[src/rtl/debug_uart_pkg.sv]
// Shared definitions for both ends of the debug_uart ASCII line protocol:
// response codes, fixed reply strings and hex/ASCII helpers.
package debug_uart_pkg;

    typedef enum logic [1:0] {
        ST_OK       = 2'd0,
        ST_RTIMEOUT = 2'd1,
        ST_INVALID  = 2'd2,
        ST_ERROR    = 2'd3
    } rsp_status_t;

    localparam logic [7:0] ASCII_LF = 8'h0A;
    localparam logic [7:0] ASCII_CR = 8'h0D;
    localparam logic [7:0] ASCII_SP = 8'h20;

    // First character sits in the top byte, matching a left-shifting tail register.
    localparam logic [55:0] MSG_TIMEOUT = "timeout";
    localparam logic [55:0] MSG_INVALID = "invalid";
    localparam logic [55:0] MSG_WR_DONE = "wr done";

    function automatic logic ishexdigit(input logic [7:0] c);
        return ((c >= 8'h30) && (c <= 8'h39)) ||
               ((c >= 8'h41) && (c <= 8'h46)) ||
               ((c >= 8'h61) && (c <= 8'h66));
    endfunction

    // Letters of either case share the same low nibble offset (A=0x41, a=0x61).
    function automatic logic [3:0] ascii2hex(input logic [7:0] c);
        if (c <= 8'h39)
            return c[3:0];
        else
            return c[3:0] + 4'd9;
    endfunction

    function automatic logic [7:0] hex2ascii(input logic [3:0] n);
        if (n < 4'd10)
            return {4'h3, n};
        else
            return 8'h37 + {4'h0, n};
    endfunction

endpackage

[src/rtl/uart_byte_rx.sv]
// UART byte receiver: 8N1, synchronised input, start bit re-checked at half-bit,
// data sampled mid-bit. o_valid pulses once per frame with the stop-bit result.
module uart_byte_rx #(
    parameter int UART_CLK_DIV = 434
) (
    input  logic       clk,
    input  logic       rstn,
    input  logic       i_rx,
    output logic       o_valid,
    output logic [7:0] o_data,
    output logic       o_ferr
);
    localparam int CW = $clog2(UART_CLK_DIV);

    typedef enum logic [1:0] {RX_HUNT, RX_START, RX_DATA, RX_STOP} rx_state_t;

    rx_state_t      state_reg, state_next;
    logic [2:0]     sync_reg;
    logic [CW-1:0]  cnt_reg, cnt_next;
    logic [2:0]     bit_reg, bit_next;
    logic [7:0]     data_reg, data_next;
    logic           valid_reg, valid_next;
    logic           ferr_reg, ferr_next;
    logic           rx;
    logic           half_end;
    logic           full_end;

    assign rx       = sync_reg[1];
    assign half_end = cnt_reg == CW'(UART_CLK_DIV / 2 - 1);
    assign full_end = cnt_reg == CW'(UART_CLK_DIV - 1);

    // sync_reg[2] is the previous synchronised sample, used for falling-edge detect.
    always_ff @(posedge clk or negedge rstn) begin
        if (!rstn) begin
            sync_reg  <= 3'b111;
            state_reg <= RX_HUNT;
            cnt_reg   <= '0;
            bit_reg   <= '0;
            data_reg  <= '0;
            valid_reg <= 1'b0;
            ferr_reg  <= 1'b0;
        end else begin
            sync_reg  <= {sync_reg[1:0], i_rx};
            state_reg <= state_next;
            cnt_reg   <= cnt_next;
            bit_reg   <= bit_next;
            data_reg  <= data_next;
            valid_reg <= valid_next;
            ferr_reg  <= ferr_next;
        end
    end

    always_comb begin
        state_next = state_reg;
        cnt_next   = cnt_reg + CW'(1);
        bit_next   = bit_reg;
        data_next  = data_reg;
        valid_next = 1'b0;
        ferr_next  = ferr_reg;
        case (state_reg)
            RX_HUNT: begin
                cnt_next = '0;
                if (sync_reg[2] && !rx)
                    state_next = RX_START;
            end
            RX_START: begin
                if (half_end) begin
                    cnt_next   = '0;
                    bit_next   = '0;
                    state_next = rx ? RX_HUNT : RX_DATA;
                end
            end
            RX_DATA: begin
                if (full_end) begin
                    cnt_next  = '0;
                    data_next = {rx, data_reg[7:1]};
                    bit_next  = bit_reg + 3'd1;
                    if (bit_reg == 3'd7)
                        state_next = RX_STOP;
                end
            end
            RX_STOP: begin
                if (full_end) begin
                    cnt_next   = '0;
                    valid_next = 1'b1;
                    ferr_next  = !rx;
                    state_next = RX_HUNT;
                end
            end
            default: state_next = RX_HUNT;
        endcase
    end

    assign o_valid = valid_reg;
    assign o_data  = data_reg;
    assign o_ferr  = ferr_reg;

endmodule

[src/rtl/debug_uart_host.sv]
// Initiator of the debug_uart line protocol: formats one bus request as an ASCII
// command, transmits it, then parses the reply line into a single-beat response.
module debug_uart_host
    import debug_uart_pkg::*;
#(
    parameter int UART_CLK_DIV = 434,
    parameter int AWIDTH       = 4,
    parameter int DWIDTH       = 4,
    parameter int RESP_TIMEOUT = 5000000
) (
    input  logic                  clk,
    input  logic                  rstn,
    input  logic                  i_uart_rx,
    output logic                  o_uart_tx,
    input  logic                  req_valid,
    output logic                  req_ready,
    input  logic                  req_write,
    input  logic [AWIDTH*8-1:0]   req_addr,
    input  logic [DWIDTH*8-1:0]   req_wdata,
    output logic                  rsp_valid,
    output logic [1:0]            rsp_status,
    output logic [DWIDTH*8-1:0]   rsp_rdata
);
    localparam int AD    = AWIDTH * 2;
    localparam int DD    = DWIDTH * 2;
    localparam int NB_RD = AD + 1;
    localparam int NB_WR = AD + DD + 2;
    localparam int BW    = $clog2(NB_WR);
    localparam int CW    = $clog2(UART_CLK_DIV);
    localparam int AB    = AWIDTH * 8;
    localparam int DB    = DWIDTH * 8;

    typedef enum logic [1:0] {S_IDLE, S_SEND, S_WAIT, S_RESP} state_t;

    state_t         state_reg, state_next;
    logic           write_reg;
    logic [AB-1:0]  addr_sh_reg;
    logic [DB-1:0]  wdata_sh_reg;
    logic [BW-1:0]  byte_idx_reg;
    logic [3:0]     bit_idx_reg;
    logic [CW-1:0]  baud_reg;
    logic           tx_reg;
    logic [31:0]    timer_reg;
    logic [3:0]     char_cnt_reg;
    logic [55:0]    tail_reg;
    logic [DB-1:0]  acc_reg;
    logic           all_hex_reg;
    logic           line_err_reg;
    rsp_status_t    rsp_status_reg;
    logic [DB-1:0]  rsp_rdata_reg;

    logic           rx_valid;
    logic [7:0]     rx_data;
    logic           rx_ferr;
    logic [7:0]     cur_byte;
    logic           last_byte;
    logic           baud_end;
    logic           tx_done;
    logic           timed_out;
    logic           line_end;
    logic           is_timeout, is_invalid, is_wr_done;
    rsp_status_t    class_status;
    logic [DB-1:0]  class_rdata;

    uart_byte_rx #(
        .UART_CLK_DIV (UART_CLK_DIV)
    ) u_rx (
        .clk     (clk),
        .rstn    (rstn),
        .i_rx    (i_uart_rx),
        .o_valid (rx_valid),
        .o_data  (rx_data),
        .o_ferr  (rx_ferr)
    );

    // Address and data are consumed from shift registers, MSB nibble first.
    always_comb begin
        if (byte_idx_reg < BW'(AD))
            cur_byte = hex2ascii(addr_sh_reg[AB-1 -: 4]);
        else if (write_reg && byte_idx_reg == BW'(AD))
            cur_byte = ASCII_SP;
        else if (write_reg && byte_idx_reg < BW'(AD + DD + 1))
            cur_byte = hex2ascii(wdata_sh_reg[DB-1 -: 4]);
        else
            cur_byte = ASCII_LF;
    end

    assign last_byte = byte_idx_reg == (write_reg ? BW'(NB_WR - 1) : BW'(NB_RD - 1));
    assign baud_end  = baud_reg == CW'(UART_CLK_DIV - 1);
    assign tx_done   = (state_reg == S_SEND) && baud_end && (bit_idx_reg == 4'd9) && last_byte;
    assign timed_out = timer_reg == 32'(RESP_TIMEOUT);
    assign line_end  = (state_reg == S_WAIT) && !timed_out && rx_valid && !rx_ferr &&
                       (rx_data == ASCII_LF);

    assign is_timeout = (char_cnt_reg == 4'd7) && (tail_reg == MSG_TIMEOUT);
    assign is_invalid = (char_cnt_reg == 4'd7) && (tail_reg == MSG_INVALID);
    assign is_wr_done = (char_cnt_reg == 4'd7) && (tail_reg == MSG_WR_DONE);

    always_comb begin
        class_rdata = '0;
        if (line_err_reg)
            class_status = ST_ERROR;
        else if (is_timeout)
            class_status = ST_RTIMEOUT;
        else if (is_invalid)
            class_status = ST_INVALID;
        else if (write_reg && is_wr_done)
            class_status = ST_OK;
        else if (!write_reg && (char_cnt_reg == 4'(DD)) && all_hex_reg) begin
            class_status = ST_OK;
            class_rdata  = acc_reg;
        end else
            class_status = ST_ERROR;
    end

    always_ff @(posedge clk or negedge rstn) begin
        if (!rstn)
            state_reg <= S_IDLE;
        else
            state_reg <= state_next;
    end

    always_comb begin
        state_next = state_reg;
        req_ready  = 1'b0;
        rsp_valid  = 1'b0;
        case (state_reg)
            S_IDLE: begin
                req_ready = 1'b1;
                if (req_valid)
                    state_next = S_SEND;
            end
            S_SEND: if (tx_done) state_next = S_WAIT;
            S_WAIT: if (timed_out || line_end) state_next = S_RESP;
            S_RESP: begin
                rsp_valid  = 1'b1;
                state_next = S_IDLE;
            end
            default: state_next = S_IDLE;
        endcase
    end

    always_ff @(posedge clk or negedge rstn) begin
        if (!rstn) begin
            write_reg      <= 1'b0;
            addr_sh_reg    <= '0;
            wdata_sh_reg   <= '0;
            byte_idx_reg   <= '0;
            bit_idx_reg    <= '0;
            baud_reg       <= '0;
            tx_reg         <= 1'b1;
            timer_reg      <= '0;
            char_cnt_reg   <= '0;
            tail_reg       <= '0;
            acc_reg        <= '0;
            all_hex_reg    <= 1'b1;
            line_err_reg   <= 1'b0;
            rsp_status_reg <= ST_OK;
            rsp_rdata_reg  <= '0;
        end else begin
            case (state_reg)
                S_IDLE: begin
                    if (req_valid) begin
                        write_reg    <= req_write;
                        addr_sh_reg  <= req_addr;
                        wdata_sh_reg <= req_wdata;
                        byte_idx_reg <= '0;
                        bit_idx_reg  <= '0;
                        baud_reg     <= '0;
                        tx_reg       <= 1'b0;
                    end
                end
                S_SEND: begin
                    if (!baud_end)
                        baud_reg <= baud_reg + CW'(1);
                    else begin
                        baud_reg <= '0;
                        if (bit_idx_reg != 4'd9) begin
                            bit_idx_reg <= bit_idx_reg + 4'd1;
                            tx_reg      <= (bit_idx_reg == 4'd8) ? 1'b1 : cur_byte[bit_idx_reg[2:0]];
                        end else if (last_byte) begin
                            tx_reg       <= 1'b1;
                            timer_reg    <= '0;
                            char_cnt_reg <= '0;
                            tail_reg     <= '0;
                            acc_reg      <= '0;
                            all_hex_reg  <= 1'b1;
                            line_err_reg <= 1'b0;
                        end else begin
                            byte_idx_reg <= byte_idx_reg + BW'(1);
                            bit_idx_reg  <= '0;
                            tx_reg       <= 1'b0;
                            if (byte_idx_reg < BW'(AD))
                                addr_sh_reg <= addr_sh_reg << 4;
                            else if (byte_idx_reg > BW'(AD))
                                wdata_sh_reg <= wdata_sh_reg << 4;
                        end
                    end
                end
                S_WAIT: begin
                    timer_reg <= timer_reg + 32'd1;
                    // A byte landing on the timeout cycle is ignored.
                    if (!timed_out && rx_valid) begin
                        if (rx_ferr)
                            line_err_reg <= 1'b1;
                        else if (rx_data != ASCII_LF && rx_data != ASCII_CR) begin
                            if (char_cnt_reg != 4'd15)
                                char_cnt_reg <= char_cnt_reg + 4'd1;
                            tail_reg <= {tail_reg[47:0], rx_data};
                            if (ishexdigit(rx_data))
                                acc_reg <= {acc_reg[DB-5:0], ascii2hex(rx_data)};
                            else
                                all_hex_reg <= 1'b0;
                        end
                    end
                    if (timed_out) begin
                        rsp_status_reg <= ST_ERROR;
                        rsp_rdata_reg  <= '0;
                    end else if (line_end) begin
                        rsp_status_reg <= class_status;
                        rsp_rdata_reg  <= class_rdata;
                    end
                end
                S_RESP: begin
                    rsp_status_reg <= ST_OK;
                    rsp_rdata_reg  <= '0;
                end
                default: ;
            endcase
        end
    end

    assign o_uart_tx  = tx_reg;
    assign rsp_status = rsp_status_reg;
    assign rsp_rdata  = rsp_rdata_reg;

endmodule
[config.mk]
export PLATFORM = ihp-sg13g2
export DESIGN_NAME = debug_uart_host
export DESIGN_NICKNAME = d
export VERILOG_FILES = /design/src/rtl/debug_uart_pkg.sv /design/src/rtl/uart_byte_rx.sv /design/src/rtl/debug_uart_host.sv
export SDC_FILE = /design/constraint.sdc
export NUM_CORES = 1
export LEC_CHECK = 0
export BUFFER_PORTS_ARGS = -buffer_cell sg13g2_buf_2
export CAP_MARGIN = 20
export CORE_UTILIZATION = 35
export CTS_CLUSTER_DIAMETER = 100
export DETAILED_ROUTE_END_ITERATION = 6
export RECOVER_POWER = 25
export SETUP_SLACK_MARGIN = 0.05
export SYNTH_ARGS = -nofsm -noshare
export SYNTH_HDL_FRONTEND = slang
export SYNTH_SLANG_ARGS = --single-unit
[constraint.sdc]
create_clock -name clk -period 1.45 [get_ports clk]
set_clock_uncertainty 0.1 [all_clocks]
set_input_delay 0.145 -clock clk [delete_from_list [all_inputs] [get_ports clk]]
set_output_delay 0.145 -clock clk [all_outputs]
set_load 0.05 [all_outputs]
==> impl_results.md, run 1 <==
* TNS Setup at -20.15 ns
* Min Hold Slack at 0.0279 ns
* CP Capture Type: register
* Tmin final at 1.65 ns
* Die Y at 304 µm
* Detailed Route WL at 47.5 mm
* Slew Viols, Final at 0
* Port buffer count at 105
* Cell Rows at 70
* Yosys cell types at 34
* Max-fanout violation count at 0
* Post-Syn Instances at 1402
* Placed Cells at 1685
* Top Family by Delay on Critical Path: simple AND/OR/NAND/NOR gates
* Layout area overhead at 29.3%
* Vias in the first global route at 11600
* Dpl ws at -0.183 ns
* WP data arrival at 1.72 ns
* Max reg flops at 56
* Status: finished with violations
* Count of final setup violators at 212
* Power Density at 548 mW/mm²
* Clock slew seen by the registers of the worst setup and hold paths at 0.03 ns
* CP Class: reg2reg
* Synth Register Bits at 273
* Root Buffer: buf_8
* IR drop worst, VDD at 8.86 mV
* Critical Path Source Type: register
* CTS HTree Levels at 3
* Largest net degree at the start of global routing at 9
* Metal4 wire length at 767 µm
* RSZ-0062 raised after global routing: true
* Gpl congestion at 0.505
* Ports at 106
* Synth warn at 1
* Synth area leader: dfrbpq_1
* Grt total ovfl at 0
* Util after Layout at 46.0%
* Clock Sinks at 273
* Hold crit path type: in2reg
* CP bufs+invs at 3
* Pwr Total at 17.9 mW
* Avg Cell Area, Syn at 18.0 µm²
* Max cap viols at 0
* Antenna violation net count after detailed routing at 0
* Max-slew headroom at 89.7%
* Global-route wire length before repair at 75.5 mm
* CP Cell Sequence: and4_1 -> and3_1 -> nand3b_1 -> a221oi_1 -> buf_8 -> buf_16 -> buf_16 -> nand3_1 -> o21ai_1
* Max clock buf depth at 3
* Hold-critical path depth at 3
* Share of Yosys cell area claimed by the top area cell type at 52.9%
* Synth Flop Type: dfrbpq_1
* DRT iter0 DRCs at 550
* Design Area, Final at 0.0327 mm²
* Share of layout cells above drive strength 1 at 20.8%
* Placed Area at 0.0279 mm²
* Vias/cell at 6.08
* Failing checks: negative setup slack
* Vias at 11100
* Fmax at 605 MHz
* Die area at 0.0922 mm²
* Critical path depth at 9
* N_diodes at 0
* Most common cell on crit path: buf_16
* TritonCTS clock tree: built
* Synthesized net count at 1471
* Post-synthesis sequential area ratio at 52.9%
* Tap cells at 0
* Residual DRC at 0
* Synth top area cells: dfrbpq_1, mux2_1, o21ai_1, nor2_1, nand3_1
* R2r worst-path depth at 9
* CP max-delay cell: a221oi_1
* CP required at 1.52 ns
* Fin. Hold Viols at 0
* Mapped Area at 0.0253 mm²
* WL Metal2 at 26.8 mm
* Critical path fanouts, max at 7
* TritonRoute pass-1 iters at 4
* Die width at 304 µm
* Final WS setup at -0.202 ns
* Core area at 0.0710 mm²
* Tot GR Track Use at 6.58%
* Non-Filler Instances at 1830
* Final period util at 114%
* Wire per inst at 26.0 µm
* Clk Latency, worst-skew pair at 0.31 ns
* Initial antenna violation count at 0
* Max incr delay on CP at 0.25 ns
* Routed wl Metal3 at 20.0 mm
* Slew @ Worst Pin at 0.258 ns
* Final #Nets at 1894
* Pleak at 2670 nW
* Post-DP HPWL at 34.7 mm
* Num CTS Buffers at 44
* Starting Density at 35.6%
kinds of logic after synthesis:
kind of cell              count (synthesis)  synth area share (%)
AOI/OAI and AO/OA                       220                  8.32
and+or+nand+nor                         489                  17.5
xor gates and xnor gates                 33                  1.90
DFF                                     273                  52.9
muxes                                   153                  11.0
buffers and inverters                   234                  8.37
per-layer routing:
layer   GRT usage [%]  up-vias  share of wire, %
Metal2           16.9     5119                56
Metal5              0        -             0.017
Metal1              -     5855                 -
Metal3           10.1      143                42
Metal4         0.0645        2               1.6
synth_stat cells, drive strengths merged (13+ instances only):
library cell  number
a21o              17
a21oi             38
and2              15
buf              111
dfrbpq           273
inv              123
mux2             153
nand2             84
nand2b            24
nand3             91
nand4             28
nor2             126
nor2b             17
nor3              13
nor4              38
o21ai            155
or3               13
xnor2             17
xor2              16
worst paths after layout:
check / from / to / slack [ns]
worst min-delay path: req_wdata[17] / wdata_sh_reg[17] / 0.03
min in group asynchronous: rstn / acc_reg[26] / 0.08
max in group asynchronous: rstn / rsp_rdata[20] / 0.26
worst max-delay path: baud_reg[7] / tail_reg[13] / -0.20
worst min register to register: u_rx.sync_reg[0] / u_rx.sync_reg[1] / 0.09
worst max register to register: baud_reg[7] / tail_reg[13] / -0.20
report_power, final:
part / switching (mW) / internal (mW) / total [mW]
registers: 0.0800 / 10.4 / 10.4
clock network: 2.27 / 4.55 / 6.82
logic: 0.340 / 0.307 / 0.648
cells in the final DEF (no fill, tap or decap), types with 8 or more instances in the layout:
master,count
dlygate4sd3_1,41
o21ai_1,155
nand3b_1,12
or2_1,10
nand3_1,91
buf_16,80
buf_2,150
xnor2_1,17
and4_1,8
or3_1,13
a21oi_1,25
and2_1,12
nor2b_1,13
nor3_1,8
nor4_1,27
mux2_1,153
xor2_1,16
nor4_2,11
dfrbpq_1,266
nand2_2,33
nand2b_1,20
nand4_1,28
buf_8,52
buf_1,211
nor2_1,116
nor2_2,10
inv_1,122
a21o_1,16
nand2_1,51
a21oi_2,13
timing repair:
item                                   in CTS  in global routing
setup buffers                              41                 32
setup endpoints to repair                 228                247
endpoints found under the hold margin      38                  3
hold buffers                               38                  3
gates resized for setup                   112                 88
pin swaps                                  49                 61
area by class of cell:
| cell class | count | area [µm²] |
|---|---|---|
| clock inverters | 1 | 5.44 |
| fillers | 3988 | 38300 |
| clock buffers | 50 | 2070 |
| inverters | 123 | 673 |
| repair buffers | 488 | 6400 |
| multi-input cells | 895 | 10100 |
| flip-flops and latches | 273 | 13400 |
worst min-delay path, delay by kind of cell:
family / cells / cell delay, ns
buffers and inverters: 1 / 0.05
multiplexers: 2 / 0.17
Power figures use the tool's default switching activity.
==> inputs of run 2 (changes only) <==
--- a/constraint.sdc
+++ b/constraint.sdc
@@ -3,3 +3,3 @@
 set_input_delay 0.145 -clock clk [delete_from_list [all_inputs] [get_ports clk]]
 set_output_delay 0.145 -clock clk [all_outputs]
-set_load 0.05 [all_outputs]
+set_load 0.02 [all_outputs]
==> run 2 against run 1 <==
The run still ends with negative setup slack unresolved. Sequential share of layout area barely moved. Setup slack improved by 0.012 ns. Critical path depth unchanged. Via count decreased by 1.2%. Critical path type unchanged. Largest cell class unchanged. Highest routed layer is now Metal4.
==> impl_results.md, run 2 (synthesis gave the netlist of run 1 again) <==
* Status: finished with violations
* Failing checks: negative setup slack
* Min Hold Slack at 0.0400 ns (+0.0121 ns)
* Starting Density at 35.6% (unchanged)
* Initial antenna violation count at 0 (unchanged)
* Layout area overhead at 29.2% (about the same)
* Clock Sinks at 273 (unchanged)
* Die Y at 304 µm (unchanged)
* Root Buffer: buf_8
* Max reg flops at 56 (unchanged)
* Power Density at 550 mW/mm² (+0.36%)
* RSZ-0062 raised after global routing: true
* Die area at 0.0922 mm² (unchanged)
* CP Class: reg2reg
* Pleak at 2670 nW (-0.16%)
* Fin. Hold Viols at 0 (unchanged)
* Pwr Total at 18.0 mW (+0.32%)
* CP Capture Type: register
* Global-route wire length before repair at 74.6 mm (-1.2%)
* Tot GR Track Use at 6.55% (-0.032 points)
* WP data arrival at 1.72 ns (about the same)
* Port buffer count at 105 (unchanged)
* Residual DRC at 0 (unchanged)
* Critical Path Source Type: register
* Tmin final at 1.64 ns (-0.0118 ns)
* Vias at 11000 (-1.2%)
* Antenna violation net count after detailed routing at 0 (unchanged)
* Max clock buf depth at 3 (unchanged)
* Vias/cell at 5.96 (-2.0%)
* Count of final setup violators at 207 (-2.4%)
* Ports at 106 (unchanged)
* TritonCTS clock tree: built
* TritonRoute pass-1 iters at 4 (unchanged)
* Slew Viols, Final at 0 (unchanged)
* Tap cells at 0 (unchanged)
* Hold crit path type: in2reg
* Share of layout cells above drive strength 1 at 19.9% (-0.82 points)
* Post-DP HPWL at 33.7 mm (-2.8%)
* CP required at 1.53 ns (about the same)
* Most common cell after layout, fill and taps aside: dfrbpq_1
* Die width at 304 µm (unchanged)
* DRT iter0 DRCs at 464 (-16%)
* Slew @ Worst Pin at 0.304 ns (+0.0462 ns)
* Gpl congestion at 0.491 (-2.8%)
* N_diodes at 0 (unchanged)
* Max cap viols at 0 (unchanged)
* Cell Rows at 70 (unchanged)
* Final #Nets at 1909 (+0.79%)
* Most frequent cells in the layout: dfrbpq_1, buf_1, o21ai_1
* Util after Layout at 46.0% (about the same)
* Core area at 0.0710 mm² (unchanged)
* Num CTS Buffers at 44 (unchanged)
* Grt total ovfl at 0 (unchanged)
* Fmax at 610 MHz (+0.72%)
* Max-fanout violation count at 0 (unchanged)
* Clock slew seen by the registers of the worst setup and hold paths at 0.03 ns (about the same)
* Final WS setup at -0.190 ns (+0.0118 ns)
* Critical path fanouts, max at 7 (unchanged)
* CTS HTree Levels at 3 (unchanged)
* IR drop worst, VDD at 10.4 mV (+18%)
* Clk Latency, worst-skew pair at 0.32 ns (about the same)
* Largest net degree at the start of global routing at 9 (unchanged)
* Max-slew headroom at 87.9% (-1.8 points)
* Final period util at 113% (-0.82 points)
* Wire per inst at 25.6 µm (-1.5%)
* Vias in the first global route at 11400 (-1.6%)
* Detailed Route WL at 47.2 mm (-0.65%)
[run 2: changes by cell type in the layout (fill, tap and decap cells not counted), sizes merged]
cell,before,now
dlygate4sd3,41,64
buf,497,489
[run 2: layer usage]
layer	up-vias	global-route usage (%)	part of all wire (%)	routed length, µm
Metal2	4982	16.6	56	26600
Metal4	0	0.170	1.6	777
Metal3	121	10.1	42	19800
Metal5	-	0	0	0
Metal1	5886	-	-	-
[run 2: timing repair]
item                       4_1_cts  5_1_grt
setup endpoints to repair      226      247
cloned                           0        0
hold buffers                    62        2
resized for setup              137       91
pin swaps                       56       53
setup buffers                   36       26
hold endpoints to repair        62        2
[run 2: path summary, 6_finish.rpt]
kind,cells after the start,from,end,slack [ns]
setup / recovery,9,state_reg[1],tail_reg[20],-0.19
hold / removal,3,req_addr[28],addr_sh_reg[28],0.04
setup reg to reg,9,state_reg[1],tail_reg[20],-0.19
hold reg to reg,0,u_rx.sync_reg[0],u_rx.sync_reg[1],0.09
max in group asynchronous,4,rstn,tail_reg[35],0.50
min in group asynchronous,2,rstn,u_rx.o_valid,0.25
[run 2: critical path, stage by stage, from the launching register on]
cell	delay, ns
dfrbpq_1	0.18
nand2b_2	0.12
nor4_2	0.18
nand3b_1	0.19
a221oi_1	0.23
buf_8	0.15
buf_1	0.11
buf_8	0.09
nand3_1	0.08
o21ai_1	0.05
[run 2: layout make-up]
type                    instances  area [µm²]
fillers                      4021       38400
flip-flops and latches        273       13400
multi-input cells             895       10100
repair buffers                503        6450
clock buffers                  50        2070
inverters                     123         670
clock inverters                 1        5.44
[run 2: through the flow]
stage,setup WS (ns),setup TNS [ns],cells,cell area (µm²)
final,-0.190,-20.43,1845,32600
after global routing,-0.287,-42.34,1845,32600
after CTS,-0.164,-19.44,1828,32100
after detailed placement,-0.183,-19.84,1687,27600
after global placement,-0.128,-14.54,1687,27600
after floorplan,-0.0653,-4.02,1402,25300
[run 2: report_power, final]
group | internal, mW | switching (mW) | total [mW]
clock network | 4.55 | 2.29 | 6.84
registers | 10.4 | 0.0739 | 10.4
logic | 0.341 | 0.350 | 0.692
==> inputs of run 3 (changes only) <==
RECOVER_POWER = 100   (was 25)
==> run 3 against run 2 <==
The run still ends with negative setup slack unresolved. Critical path depth is the same. Worst hold slack about the same. Setup slack gained 0.0041 ns. Power is essentially flat. Fmax up 0.25%. Sequential share of layout area rose by 0.15 points. Cell count unchanged. Flip-flop and latch count did not move. Wire length down 0.14%. Combinational power decreased by 0.9%. Largest cell class unchanged. Largest power group unchanged. Highest routed layer unchanged.
==> impl_results.md, run 3 (synthesis gave the netlist of run 1 again) <==
* Status: finished with violations
* Failing checks: negative setup slack
* Top Family by Delay on Critical Path: simple AND/OR/NAND/NOR gates
* Count of final setup violators at 220 (+6.3%)
* Max-slew headroom at 87.9% (about the same)
* CP max-delay cell: a221oi_1
* Slew Viols, Final at 0 (unchanged)
* Sequential Power Share at 58.1% (about the same)
* Slew @ Worst Pin at 0.303 ns (-0.00114 ns)
* Die Y at 304 µm (unchanged)
* Net switching power at 2.71 mW (about the same)
* Placed Area at 0.0276 mm² (unchanged)
* Fmax at 611 MHz (+0.25%)
* Root Buffer: buf_8
* Tmin final at 1.64 ns (-0.00407 ns)
* WP data arrival at 1.72 ns (about the same)
* Die area at 0.0922 mm² (unchanged)
* Most common cell on crit path: buf_8
* Design Area, Final at 0.0325 mm² (-0.37%)
* Final period util at 113% (-0.28 points)
* Share of layout cells above drive strength 1 at 17.2% (-2.7 points)
* Hold crit path type: in2reg
* Post-DP HPWL at 33.7 mm (unchanged)
* TritonRoute pass-1 iters at 4 (unchanged)
* Clock Sinks at 273 (unchanged)
* RSZ-0062 raised after global routing: true
* Combinational Power Share at 3.8% (about the same)
* Largest net degree at the start of global routing at 9 (unchanged)
* Fin. Hold Viols at 0 (unchanged)
* Critical path fanouts, max at 7 (unchanged)
* Tap cells at 0 (unchanged)
* Most frequent cells in the layout: dfrbpq_1, buf_1, o21ai_1
* CP Cell Sequence: nand2b_2 -> nor4_2 -> nand3b_1 -> a221oi_1 -> buf_8 -> buf_1 -> buf_8 -> nand3_1 -> o21ai_1
* Clk Latency, worst-skew pair at 0.32 ns (about the same)
* Util after Layout at 45.8% (-0.17 points)
* Max cap viols at 0 (unchanged)
* Final WS setup at -0.186 ns (+0.00407 ns)
* Vias at 11000 (+0.091%)
* TritonCTS clock tree: built
* Most common cell after layout, fill and taps aside: dfrbpq_1
* Sw Share at 15.1% (about the same)
* Initial antenna violation count at 0 (unchanged)
* IR drop worst, VDD at 11.2 mV (+7.5%)
* Max reg flops at 56 (unchanged)
* Clock share of power at 38.1% (about the same)
* Max incr delay on CP at 0.23 ns (about the same)
* Core area at 0.0710 mm² (unchanged)
* Tot GR Track Use at 6.55% (unchanged)
* DRT iter0 DRCs at 491 (+5.8%)
* Final #Nets at 1909 (unchanged)
* CP Capture Type: register
* Detailed Route WL at 47.2 mm (-0.14%)
* Max-fanout violation count at 0 (unchanged)
* Antenna violation net count after detailed routing at 0 (unchanged)
* CP bufs+invs at 3 (unchanged)
* CP required at 1.53 ns (about the same)
* Pleak at 2670 nW (about the same)
* Vias/cell at 5.96 (about the same)
* Ports at 106 (unchanged)
* Power Density at 552 mW/mm² (+0.35%)
* N_diodes at 0 (unchanged)
* Gpl congestion at 0.491 (unchanged)
* Grt total ovfl at 0 (unchanged)
* Clock slew seen by the registers of the worst setup and hold paths at 0.03 ns (about the same)
* CTS HTree Levels at 3 (unchanged)
* Critical Path Source Type: register
* Min Hold Slack at 0.0399 ns (-0.000168 ns)
* Die width at 304 µm (unchanged)
* P_int at 15.2 mW (about the same)
* CP Class: reg2reg
* Port buffer count at 105 (unchanged)
* Starting Density at 35.6% (unchanged)
* Max clock buf depth at 3 (unchanged)
* Num CTS Buffers at 44 (unchanged)
* Layout area overhead at 28.7%
* Cell Rows at 70 (unchanged)
* Residual DRC at 0 (unchanged)
* Vias in the first global route at 11400 (unchanged)
* Global-route wire length before repair at 74.6 mm (unchanged)
* Wire per inst at 25.6 µm (-0.14%)
run 3: changes by cell type in the layout (fill, tap and decap cells not counted):
cell / before / now
buf_8: 56 / 54
buf_1: 206 / 253
nand2_1: 48 / 49
mux2_2: 1 / 0
buf_2: 151 / 105
nor3_1: 8 / 9
mux2_1: 152 / 153
buf_4: 5 / 6
nor3_2: 5 / 4
nand2_2: 36 / 35
run 3: cell type report:
type                    instances  area (µm²)
inverters                     123         670
clock buffers                  50        2070
multi-input cells             895       10000
fillers                      4051       38500
flip-flops and latches        273       13400
clock inverters                 1        5.44
repair buffers                503        6340
run 3: metal layers:
layer / global-route usage, % / wire, µm
Metal5: 0 / 0
Metal4: 0.170 / 720
Metal3: 10.1 / 19800
Metal2: 16.6 / 26700
run 3: worst min-delay path: cells and delay by family:
family / cells / cell delay [ns]
mux: 2 / 0.18
buf+inv: 1 / 0.06
run 3: per-stage QoR:
| step | setup TNS (ns) | instances | worst slack [ns] | power [mW] |
|---|---|---|---|---|
| 2_1_floorplan | -4.02 | 1402 | -0.0653 | 10.8 |
| 3_3_place_gp | -14.54 | 1687 | -0.128 | 11.1 |
| 3_5_place_dp | -19.84 | 1687 | -0.183 | 11.1 |
| 4_1_cts | -19.44 | 1828 | -0.164 | 18.0 |
| 5_1_grt | -44.97 | 1845 | -0.287 | 18.4 |
| 6_report | -22.22 | 1845 | -0.186 | 18.0 |
run 3: final timing paths:
path	start	to	slack, ns	cells after the start
setup / recovery	state_reg[1]	tail_reg[20]	-0.19	9
hold / removal	req_addr[28]	addr_sh_reg[28]	0.04	3
setup reg to reg	state_reg[1]	tail_reg[20]	-0.19	9
hold reg to reg	u_rx.sync_reg[0]	u_rx.sync_reg[1]	0.09	0
max in group asynchronous	rstn	wdata_sh_reg[1]	0.47	4
min in group asynchronous	rstn	u_rx.o_valid	0.25	2
run 3: timing repair:
item	4_1_cts	5_1_grt
hold buffers	62	2
hold endpoints to repair	62	2
gates resized for setup	137	91
setup endpoints to repair	226	247
pin swaps	56	53
setup buffers	36	26
run 3: power by group through the flow:
stage | clock network, mW | logic, mW | registers, mW
after detailed placement | 0 | 0.588 | 10.5
after global routing | 7.18 | 0.765 | 10.4
final | 6.84 | 0.686 | 10.4
after CTS | 6.92 | 0.697 | 10.4
after global placement | 0 | 0.576 | 10.5
after floorplan | 0 | 0.305 | 10.5
